[src/rtl/mem_stage.sv]
// MEM pipeline stage: one-outstanding data-memory handshake, branch resolve and MEM/WB register.
// Optional access timeout with sticky error flag is enabled by defining MEM_TIMEOUT_EN.
module mem_stage #(
  parameter int TIMEOUT_CYCLES = 16
) (
  input  logic        clk,
  input  logic        rst,
  input  logic        MEM_Branch,
  input  logic        MEM_MemRead,
  input  logic        MEM_MemWrite,
  input  logic        MEM_MemtoReg,
  input  logic        MEM_RegWrite,
  input  logic        EXtoMEM_zero,
  input  logic [31:0] EXtoMEM_ALUresult,
  input  logic [31:0] EXtoMEM_Rt,
  input  logic [31:0] EXtoMEM_Branch_Addr,
  input  logic [4:0]  EXtoMEM_RegDest,
  output logic        dmem_req,
  output logic        dmem_we,
  output logic [31:0] dmem_addr,
  output logic [31:0] dmem_wdata,
  input  logic [31:0] dmem_rdata,
  input  logic        dmem_ack,
  output logic        PCSrc,
  output logic [31:0] branch_target,
  output logic        mem_stall,
  output logic [31:0] MEMtoWB_ReadData,
  output logic [31:0] MEMtoWB_ALUresult,
  output logic [4:0]  MEMtoWB_RegDest,
  output logic        WB_MemtoReg,
  output logic        WB_RegWrite,
  output logic        mem_err
);

  typedef enum logic {IDLE, ACCESS} state_t;
  state_t state;

  logic mem_op, tmo_hit;

  assign mem_op        = MEM_MemRead | MEM_MemWrite;
  assign PCSrc         = MEM_Branch & EXtoMEM_zero;
  assign branch_target = EXtoMEM_Branch_Addr;

`ifdef MEM_TIMEOUT_EN
  localparam int CW = $clog2(TIMEOUT_CYCLES + 1);
  logic [CW-1:0] tmo_cnt;
  logic          err_q;

  // Abort fires in the last allowed ACCESS cycle; an ack in that same cycle still wins.
  assign tmo_hit = (state == ACCESS) && !dmem_ack && (tmo_cnt == CW'(TIMEOUT_CYCLES - 1));
  assign mem_err = err_q;

  always_ff @(posedge clk) begin
    if (!rst) begin
      tmo_cnt <= '0;
      err_q   <= 1'b0;
    end else begin
      if (state == IDLE || tmo_hit) tmo_cnt <= '0;
      else if (!dmem_ack)           tmo_cnt <= tmo_cnt + 1'b1;
      if (tmo_hit) err_q <= 1'b1;
    end
  end
`else
  assign tmo_hit = 1'b0;
  assign mem_err = 1'b0;
`endif

  always_comb begin
    mem_stall = 1'b0;
    if (state == IDLE) mem_stall = mem_op;
    else               mem_stall = !(dmem_ack | tmo_hit);
  end

  always_ff @(posedge clk) begin
    if (!rst) begin
      state             <= IDLE;
      dmem_req          <= 1'b0;
      dmem_we           <= 1'b0;
      dmem_addr         <= '0;
      dmem_wdata        <= '0;
      MEMtoWB_ReadData  <= '0;
      MEMtoWB_ALUresult <= '0;
      MEMtoWB_RegDest   <= '0;
      WB_MemtoReg       <= 1'b0;
      WB_RegWrite       <= 1'b0;
    end else begin
      case (state)
        IDLE: if (mem_op) begin
          state      <= ACCESS;
          dmem_req   <= 1'b1;
          dmem_addr  <= EXtoMEM_ALUresult;
          dmem_wdata <= EXtoMEM_Rt;
          dmem_we    <= MEM_MemWrite;
        end
        ACCESS: if (dmem_ack || tmo_hit) begin
          state    <= IDLE;
          dmem_req <= 1'b0;
        end
        default: state <= IDLE;
      endcase

      // Stalled or aborted cycles push a bubble; data fields keep their last value.
      if (mem_stall || tmo_hit) begin
        WB_MemtoReg <= 1'b0;
        WB_RegWrite <= 1'b0;
      end else begin
        MEMtoWB_ReadData  <= (state == ACCESS && dmem_ack && !dmem_we) ? dmem_rdata : 32'd0;
        MEMtoWB_ALUresult <= EXtoMEM_ALUresult;
        MEMtoWB_RegDest   <= EXtoMEM_RegDest;
        WB_MemtoReg       <= MEM_MemtoReg;
        WB_RegWrite       <= MEM_RegWrite;
      end
    end
  end

endmodule

[config.mk]
export PLATFORM = asap7
export DESIGN_NAME = mem_stage
export DESIGN_NICKNAME = d
export VERILOG_FILES = /design/src/rtl/mem_stage.sv
export SDC_FILE = /design/constraint.sdc
export NUM_CORES = 1
export LEC_CHECK = 0
export BUFFER_PORTS_ARGS = -buffer_cell BUFx4_ASAP7_75t_R
export CORE_MARGIN = 1
export CORE_UTILIZATION = 50
export CORNER = BC
export DETAILED_ROUTE_END_ITERATION = 6
export PLACE_DENSITY = 0.86
export SLEW_MARGIN = 40
export SYNTH_ARGS = -nofsm -noshare
export SYNTH_HDL_FRONTEND = slang
export SYNTH_SLANG_ARGS = --single-unit
[constraint.sdc]
# times in ps, capacitances in fF
create_clock -name clk -period 390 [get_ports clk]
set_input_delay 58.5 -clock clk [delete_from_list [all_inputs] [get_ports clk]]
set_output_delay 58.5 -clock clk [all_outputs]
set_load 2 [all_outputs]
==> impl_metrics.json, run 1 <==
{
  "post-layout-total-power_mw": 1.480,
  "finalSetupTns_ps": 0,
  "avgViaCountPerCell": 6.768,
  "unrepaired_setup_endpoints_after_global_routing": "false",
  "route.detailed.drc": 0,
  "area.growth.synth_to_final_pct": 36.42,
  "final.period_utilization_pct": 71.42,
  "final-hold-violation-count": 0,
  "power_leakage_nw": 65.76,
  "whs_ps": 13.37,
  "cts.repair.resized": 0,
  "final_nets": 905,
  "worstSkewPairLatency_ps": 61,
  "synthesis.area_um2": 75.82,
  "tightest_slew_ps": 179.8,
  "worst-endpoint-arrival_ps": 220,
  "number_of_global_route_vias_before_repair": 5622,
  "grt_start_max_net_pins": 85,
  "ys_seq_area_share_pct": 53.08,
  "gpl.final_weighted_congestion": 0.5639,
  "clockBufferDepth": 2,
  "chipWidth_um": 14.31,
  "place_ws_ps": 126.7,
  "post_cts_hold_buffer_count": 0,
  "clkSlewWorstSetupHoldPaths_ps": 13,
  "post-cts-setup-buffers": 0,
  "outcome": "completed",
  "floorplan.rows": 45,
  "detailed_place_hpwl_um": 1396,
  "cts_htree_levels": 4,
  "post_route_cells_drive_above_1_share_pct": 46.26,
  "worst_setup_path_start_kind": "register",
  "drv.max_cap_violation_count": 0,
  "postLayoutSetupSlackWorst_ps": 111.5,
  "cp.required_ps": 332,
  "ctsRootBufferMaster": "BUFx4_ASAP7_75t_R",
  "vdd_ir_drop_max_uv": 5139,
  "core_um2": 148.9,
  "drt-pass1-iter-count": 4,
  "drtAntennaViolNets": 0,
  "clock_sinks": 138,
  "stdcell_area_um2": 103.4,
  "die_area_um2": 204.9,
  "tritoncts_clock_tree": "done",
  "worst_setup_path_end_kind": "output pin",
  "fin_crit_ps": 278.5,
  "finalSetupViolCount": 0,
  "boundaryPins": 314,
  "routed_wire_length_per_instance_um": 2.157,
  "floorplan.initialDensity_pct": 50.91,
  "yosys_reg_bits": 138,
  "mappedNetlistNets": 709,
  "crit_path_max_fanout": 34,
  "maxSlewHeadroom_pct": 43.80,
  "post_synth_inst_count": 567,
  "placed_standard_cell_area_um2": 97.60,
  "number_of_buffers_inserted_during_clock_tree_synthesis": 17,
  "io_buffer_count": 248,
  "overflow": 0,
  "detail_route.wirelength_um": 1868,
  "drtIter0Drc": 120,
  "timing.final.max_slew_violations": 0,
  "worst_hold_check_path_type": "input pin to register",
  "path_class": "register to output pin",
  "yosysWarnings": 1,
  "final.setup_skew_ps": 3.127,
  "grt_first_pass_wirelength_um": 2904,
  "synth.distinct_cells": 20,
  "groute.usage.overall_pct": 11.06,
  "vias": 5861,
  "die_h_um": 14.31,
  "insertedDiodeCount": 0,
  "pwr_density_cell_mw_per_mm2": 14310,
  "ff2ff_setup_slack_ps": 160,
  "fmax_mhz": 3590,
  "syn-mean-instance-area_um2": 0.1337
}
==> final timing paths <==
check                                    startpoint                                end  cells past startpoint
setup / recovery                   state$_SDFF_PN0_                          mem_stall                      5
hold / removal                       dmem_rdata[20]  MEMtoWB_ReadData[20]$_SDFFE_PN0N_                      2
setup reg to reg                   state$_SDFF_PN0_         dmem_addr[25]$_SDFFE_PN0P_                      5
hold reg to reg   MEMtoWB_ReadData[31]$_SDFFE_PN0N_  MEMtoWB_ReadData[31]$_SDFFE_PN0N_                      2
==> registers in the layout, summed over array words and instances (netlist names), 5 cells and up <==
register	count
dmem_addr	32
MEMtoWB_RegDest	5
MEMtoWB_ALUresult	32
MEMtoWB_ReadData	32
dmem_wdata	32
==> placed cells by master, fill, tap and decap left out, types with 2 or more instances in the layout <==
cell / Yosys / layout
DFFHQNx1_ASAP7_75t_R: 138 / 138
INVx1_ASAP7_75t_R: 138 / 138
BUFx4_ASAP7_75t_R: 0 / 249
OA211x2_ASAP7_75t_R: 65 / 65
BUFx3_ASAP7_75t_R: 10 / 3
NOR2x2_ASAP7_75t_R: 2 / 2
AO32x1_ASAP7_75t_R: 69 / 69
BUFx4f_ASAP7_75t_R: 0 / 2
AND2x2_ASAP7_75t_R: 4 / 4
BUFx24_ASAP7_75t_R: 0 / 3
NAND2x1_ASAP7_75t_R: 66 / 66
INVx3_ASAP7_75t_R: 0 / 6
BUFx10_ASAP7_75t_R: 0 / 16
BUFx2_ASAP7_75t_R: 58 / 2
AND3x1_ASAP7_75t_R: 2 / 2
==> worst max-delay path, cell delays in order (launching register included) <==
cell and delay [ps]:
DFFHQNx1_ASAP7_75t_R 50, INVx2_ASAP7_75t_R 10, AND2x4_ASAP7_75t_R 19, AOI21x1_ASAP7_75t_R 10, BUFx3_ASAP7_75t_R 26, BUFx4_ASAP7_75t_R 31
==> final cells by class <==
| class | instances | area, µm² |
|---|---|---|
| Multi-Input combinational cell | 214 | 22.88 |
| Fill cell | 692 | 45.50 |
| Timing Repair Buffer | 252 | 25.72 |
| Inverter | 139 | 6.094 |
| Sequential cell | 138 | 40.24 |
| Clock buffer | 25 | 5.293 |
| Tap cell | 90 | 2.624 |
| Clock inverter | 7 | 0.5395 |
| Tie cell | 1 | 0.04374 |
==> routing by layer <==
metal,vias to the layer above,track usage (%),wire length (µm)
M1,2230,-,-
M2,2959,22.73,649
M3,483,19.31,805
M4,173,8.164,292
M5,16,4.564,119
M6,0,0.2788,2
M7,-,0,0
==> synthesized netlist by cell type <==
cell type	instances	share of area, %
BUFx2_ASAP7_75t_R	58	5.6
NOR2x1_ASAP7_75t_R	1	0.12
OR2x2_ASAP7_75t_R	1	0.12
AND2x4_ASAP7_75t_R	1	0.19
OA21x2_ASAP7_75t_R	1	0.13
INVx1_ASAP7_75t_R	138	8.0
AO32x1_ASAP7_75t_R	69	11
DFFHQNx1_ASAP7_75t_R	138	53
BUFx12f_ASAP7_75t_R	4	1.4
AOI21x1_ASAP7_75t_R	1	0.15
AND3x1_ASAP7_75t_R	2	0.23
AO21x1_ASAP7_75t_R	1	0.12
NAND2x1_ASAP7_75t_R	66	7.6
BUFx3_ASAP7_75t_R	10	1.2
BUFx6f_ASAP7_75t_R	3	0.58
TIELOx1_ASAP7_75t_R	1	0.058
INVx2_ASAP7_75t_R	1	0.077
AND2x2_ASAP7_75t_R	4	0.46
OA211x2_ASAP7_75t_R	65	10
NOR2x2_ASAP7_75t_R	2	0.38
==> report_power, final <==
| group | switching (mW) | total [mW] | leakage [nW] | internal, mW |
|---|---|---|---|---|
| Combinational | 0.111 | 0.261 | 38.0 | 0.149 |
| Clock | 0.218 | 0.607 | 5.44 | 0.389 |
| Sequential | 0.0230 | 0.612 | 22.3 | 0.589 |
==> cells by family after synthesis <==
kind of cell    after synthesis  share of synthesized area [%]
buf+inv                     214                          16.73
flops                       138                          53.08
simple gates                 77                          9.115
other cells                   1                        0.05769
compound gates              137                          21.02
==> per-stage QoR <==
step / cells / util (%)
after floorplan: 567 / -
after global placement: 834 / 65.53
after detailed placement: 834 / 65.53
after CTS: 866 / 69.45
after global routing: 866 / 69.45
final: 866 / 69.45
Power figures use the tool's default switching activity.
==> run 2, diff against run 1 <==
- CORE_UTILIZATION: 50 -> 42
- PLACE_DENSITY: 0.86 -> 0.78
- clock period: 390 -> 230 ps (I/O delays scaled with it)
==> impl_metrics.json, run 2 (same netlist as run 1, synthesis figures left out) <==
{
  "outcome": "completed",
  "max_stage_delay_ps": 50,
  "area.growth.synth_to_final_pct": 49.94,
  "insertedDiodeCount": 0,
  "fillCellCount": 757,
  "core_um2": 177.2,
  "drv.max_cap_violation_count": 0,
  "worstPathCellList": "INVx2 -> AND2x4 -> AOI21x1 -> BUFx4",
  "finalSetupTns_ps": 0,
  "ctsRootBufferMaster": "BUFx4_ASAP7_75t_R",
  "clockBufferDepth": 2,
  "fin_crit_ps": 211.7,
  "drtAntennaViolNets": 0,
  "final-hold-violation-count": 0,
  "avgViaCountPerCell": 6.452,
  "worst_setup_path_end_kind": "output pin",
  "critical-path-slowest-cell": "DFFHQNx1_ASAP7_75t_R",
  "final.period_utilization_pct": 92.04,
  "unrepaired_setup_endpoints_after_global_routing": "false",
  "vias": 6439,
  "drtIter0Drc": 166,
  "post-cts-setup-buffers": 0,
  "crit_path_max_fanout": 5,
  "multi_input_comb_area_um2": 22.88,
  "detailed_place_hpwl_um": 1423,
  "power_leakage_nw": 72.43,
  "fmax_mhz": 4724,
  "number_of_buffers_inserted_during_clock_tree_synthesis": 17,
  "grt_first_pass_wirelength_um": 3105,
  "groute.layer.m4.usage_pct": 6.244,
  "maxSlewHeadroom_pct": 69.95,
  "layout.cells.most_common": "BUFx4_ASAP7_75t_R",
  "tritoncts_clock_tree": "done",
  "groute.usage.overall_pct": 10.01,
  "worst-path-buf-inv": 2,
  "final-seq-area_um2": 40.24,
  "timing.final.max_slew_violations": 0,
  "boundaryPins": 314,
  "cpLargestDelayFamily": "flip-flops",
  "clock_sinks": 138,
  "layout.cells.most_common_list": "BUFx4_ASAP7_75t_R (249), DFFHQNx1_ASAP7_75t_R (138), INVx1_ASAP7_75t_R (138)",
  "worst_hold_check_path_type": "input pin to register",
  "worst_setup_path_start_kind": "register",
  "overflow": 0,
  "routed_wire_length_per_instance_um": 2.028,
  "cp.required_ps": 196,
  "io_buffer_count": 248,
  "pwr_density_cell_mw_per_mm2": 23460,
  "final_nets": 1029,
  "cts_htree_levels": 4,
  "final.setup_skew_ps": 2.818,
  "detail_route.wirelength_um": 2024,
  "clkSlewWorstSetupHoldPaths_ps": 13,
  "post_route_cells_drive_above_1_share_pct": 53.67,
  "grt_start_max_net_pins": 69,
  "die_area_um2": 238.2,
  "finalSetupViolCount": 0,
  "number_of_global_route_vias_before_repair": 6240,
  "vdd_ir_drop_max_uv": 8609,
  "drt-pass1-iter-count": 4,
  "floorplan.rows": 49,
  "grt.m3_usage_pct": 19.07,
  "grt_util_m2_pct": 19.75,
  "global_route.peak_usage_layer": "M2",
  "post-layout-total-power_mw": 2.666,
  "tightest_slew_ps": 96.16,
  "gpl.final_weighted_congestion": 0.5738,
  "worstSkewPairLatency_ps": 60,
  "chipWidth_um": 15.44,
  "route.detailed.drc": 0,
  "path_class": "register to output pin",
  "die_h_um": 15.44,
  "worst-endpoint-arrival_ps": 177,
  "floorplan.initialDensity_pct": 42.79
}
## run 2: cell types whose count changed in the layout (fill, tap and decap cells not counted), sizes merged
cell,before,now
BUF,277,401
## run 2: timing repair
| item | CTS | global route |
|---|---|---|
| endpoints found under the setup margin | 0 | 0 |
| resized for setup | 0 | 0 |
| endpoints found under the hold margin | 135 | 14 |
| hold buffers | 103 | 14 |
## run 2: path summary, 6_finish.rpt
path	start	cells past startpoint	to	slack (ps)
worst min-delay path	dmem_rdata[1]	3	MEMtoWB_ReadData[1]$_SDFFE_PN0N_	3
worst max-delay path	state$_SDFF_PN0_	4	mem_stall	18
worst min register to register	MEMtoWB_ReadData[31]$_SDFFE_PN0N_	2	MEMtoWB_ReadData[31]$_SDFFE_PN0N_	46
worst max register to register	state$_SDFF_PN0_	5	MEMtoWB_ReadData[6]$_SDFFE_PN0N_	45
## run 2: power breakdown
part / total, mW / leakage (nW) / switching (mW) / internal (mW)
clock: 1.14 / 6.18 / 0.404 / 0.737
sequential: 1.04 / 22.3 / 0.0393 / 0.998
combinational: 0.488 / 43.9 / 0.203 / 0.285
total: 2.67 / 72.4 / 0.646 / 2.02
## run 2: cell type report
| type | instances | share of cell area, % |
|---|---|---|
| clock inverter | 7 | 0.6156 |
| tie | 1 | 0.03848 |
| clock buffer | 25 | 5.079 |
| multi-input combinational | 214 | 20.12 |
| timing repair buffer | 376 | 30.87 |
| inverter | 139 | 5.361 |
| tap | 98 | 2.514 |
| sequential | 138 | 35.40 |
## run 2: metrics by stage
stage | worst slack (ps) | hold WS [ps] | cells | util (%) | instance area, µm²
floorplan | 71.81 | 37.12 | 567 | - | 75.82
global placement | 43.34 | 45.52 | 849 | 55.69 | 98.68
detailed placement | 40.56 | 45.87 | 849 | 55.69 | 98.68
CTS | 15.83 | 0.4123 | 984 | 63.59 | 112.7
global route | 8.764 | -0.4572 | 998 | 64.16 | 113.7
finish | 18.31 | 2.817 | 998 | 64.16 | 113.7
## run 2: worst min-delay path, delay by kind of cell
| kind | cells | cell delay (ps) |
|---|---|---|
| buf+inv | 2 | 27 |
| compound gates | 1 | 14 |
## run 2: routing by layer
| metal | wire length (µm) | share of wire [%] | vias up |
|---|---|---|---|
| M3 | 934 | 46 | 495 |
| M2 | 674 | 33 | 3257 |
| M7 | 0 | 0 | - |
| M5 | 124 | 6.1 | 16 |
| M1 | - | - | 2478 |
| M6 | 3 | 0.15 | 0 |
| M4 | 286 | 14 | 193 |
==> run 3, diff against run 2 <==
- PLACE_DENSITY: 0.78 -> 0.87
==> impl_metrics.json, run 3 (same netlist as run 1, synthesis figures left out) <==
{
  "drv.max_cap_violation_count": 0,
  "whs_path_depth": 3,
  "post_cts_hold_buffer_count": 113,
  "timing.final.max_slew_violations": 0,
  "worst_r2r_path_depth": 5,
  "power_switching_mw": 0.6227,
  "floorplan.rows": 49,
  "drtIter0Drc": 151,
  "floorplan.initialDensity_pct": 42.79,
  "worst-path-buf-inv": 2,
  "gpl.final_weighted_congestion": 0.5572,
  "finalSetupTns_ps": 0,
  "power_report.internal_total_mw": 1.954,
  "cts_htree_levels": 4,
  "final.period_utilization_pct": 92.58,
  "drt-pass1-iter-count": 4,
  "core_um2": 177.2,
  "power_leakage_nw": 72.38,
  "number_of_buffers_inserted_during_clock_tree_synthesis": 17,
  "final_nets": 1039,
  "worstPathCellList": "INVx2 -> AND2x4 -> AOI21x1 -> BUFx4",
  "detailed_place_hpwl_um": 1367,
  "worst-endpoint-arrival_ps": 178,
  "critical-path-slowest-cell": "DFFHQNx1_ASAP7_75t_R",
  "pwr-share-comb_pct": 19.3,
  "path_class": "register to output pin",
  "post_route_cells_drive_above_1_share_pct": 54.18,
  "cts.repair.resized": 0,
  "p_clk_share_pct": 40.4,
  "die_h_um": 15.44,
  "cp.required_ps": 196,
  "worst_r2r_endpoint": "dmem_addr[6]$_SDFFE_PN0P_",
  "maxSlewHeadroom_pct": 69.06,
  "final-hold-violation-count": 0,
  "ctsRootBufferMaster": "BUFx4_ASAP7_75t_R",
  "worst_setup_path_start_kind": "register",
  "timing.hold.worst_endpoint": "MEMtoWB_ReadData[11]$_SDFFE_PN0N_",
  "groute.usage.overall_pct": 10.59,
  "clockBufferDepth": 2,
  "fillCellCount": 718,
  "overflow": 0,
  "detail_route.wirelength_um": 2092,
  "ff2ff_setup_slack_ps": 44,
  "avgViaCountPerCell": 6.472,
  "crit_path_max_fanout": 5,
  "layout.cells.most_common_list": "BUFx4_ASAP7_75t_R (249), DFFHQNx1_ASAP7_75t_R (138), INVx1_ASAP7_75t_R (138)",
  "max_stage_delay_ps": 50,
  "outcome": "completed",
  "unrepaired_setup_endpoints_after_global_routing": "false",
  "pwr-share-seq_pct": 40.3,
  "layout.cells.most_common": "BUFx4_ASAP7_75t_R",
  "grt_first_pass_wirelength_um": 3221,
  "stdcell_area_um2": 114.0,
  "fmax_mhz": 4696,
  "final.setup_skew_ps": 3.037,
  "worst_setup_path_end_kind": "output pin",
  "io_buffer_count": 248,
  "whs_ps": 3.003,
  "vdd_ir_drop_max_uv": 11250,
  "routed_wire_length_per_instance_um": 2.075,
  "finalSetupViolCount": 0,
  "drtAntennaViolNets": 0,
  "route.detailed.drc": 0,
  "swShare_pct": 24.16,
  "tightest_slew_ps": 99.01,
  "die_area_um2": 238.2,
  "worst_hold_check_path_type": "input pin to register",
  "cpLargestDelayFamily": "flip-flops",
  "chipWidth_um": 15.44,
  "share_of_the_core_filled_with_cells_in_the_final_layout_pct": 64.32,
  "insertedDiodeCount": 0,
  "clkSlewWorstSetupHoldPaths_ps": 12,
  "vias": 6524,
  "worstSkewPairLatency_ps": 61,
  "tritoncts_clock_tree": "done",
  "clock_sinks": 138,
  "place_ws_ps": 40.03,
  "boundaryPins": 314,
  "grt_start_max_net_pins": 46,
  "pwr_density_cell_mw_per_mm2": 22610,
  "crit-reg2reg-launch": "state$_SDFF_PN0_",
  "placed_standard_cell_area_um2": 99.06,
  "area.growth.synth_to_final_pct": 50.31,
  "fin_crit_ps": 212.9,
  "postLayoutSetupSlackWorst_ps": 17.07,
  "number_of_global_route_vias_before_repair": 6333,
  "post-cts-setup-buffers": 0,
  "worst_hold_start": "dmem_rdata[11]"
}
-- run 3: worst max-delay path by stage --
stage	startpoint	end	slack [ps]	depth (start not counted)
2_1_floorplan	state$_SDFF_PN0_	dmem_addr[7]$_SDFFE_PN0P_	72	7
3_3_place_gp	MEM_MemWrite	dmem_addr[0]$_SDFFE_PN0P_	42	6
3_5_place_dp	MEM_MemWrite	dmem_addr[6]$_SDFFE_PN0P_	40	6
4_1_cts	state$_SDFF_PN0_	mem_stall	14	4
5_1_grt	state$_SDFF_PN0_	mem_stall	9	4
6_report	state$_SDFF_PN0_	mem_stall	17	4
-- run 3: cell type report --
class                      instances  area, µm²  share of cell area, %
multi-input combinational        214      22.88                  20.07
sequential                       138      40.24                  35.31
tie                                1    0.04374                0.03838
timing repair buffer             386      35.98                  31.58
inverter                         139      6.094                  5.348
clock inverter                     6     0.4957                 0.4350
clock buffer                      26      5.365                  4.708
tap                               98      2.858                  2.508
-- run 3: stage by stage --
stage | total power [mW] | std cells
detailed placement | 1.509 | 852
global route | 2.635 | 1008
global placement | 1.505 | 852
CTS | 2.579 | 997
finish | 2.577 | 1008
floorplan | 1.329 | 567
-- run 3: worst reg2reg max path, stage delays in order (launching register included) --
cell,delay (ps)
DFFHQNx1_ASAP7_75t_R,50
INVx2_ASAP7_75t_R,10
OR2x4_ASAP7_75t_R,41
BUFx6f_ASAP7_75t_R,43
NAND2x1_ASAP7_75t_R,13
OA211x2_ASAP7_75t_R,20
-- run 3: power groups by stage --
| stage | combinational (mW) | clock [mW] | sequential [mW] |
|---|---|---|---|
| detailed placement | 0.445 | 0 | 1.06 |
| global route | 0.516 | 1.08 | 1.04 |
| CTS | 0.490 | 1.05 | 1.04 |
| finish | 0.497 | 1.04 | 1.04 |
| floorplan | 0.270 | 0 | 1.06 |
| global placement | 0.441 | 0 | 1.06 |
-- run 3: per-layer routing --
layer | up-vias | track usage, % | wire (µm)
M5 | 28 | 4.592 | 122
M3 | 549 | 19.99 | 957
M2 | 3273 | 21.03 | 707
M4 | 176 | 6.423 | 299
M7 | - | 0 | 0
M1 | 2498 | - | -
M6 | 0 | 0.3439 | 5
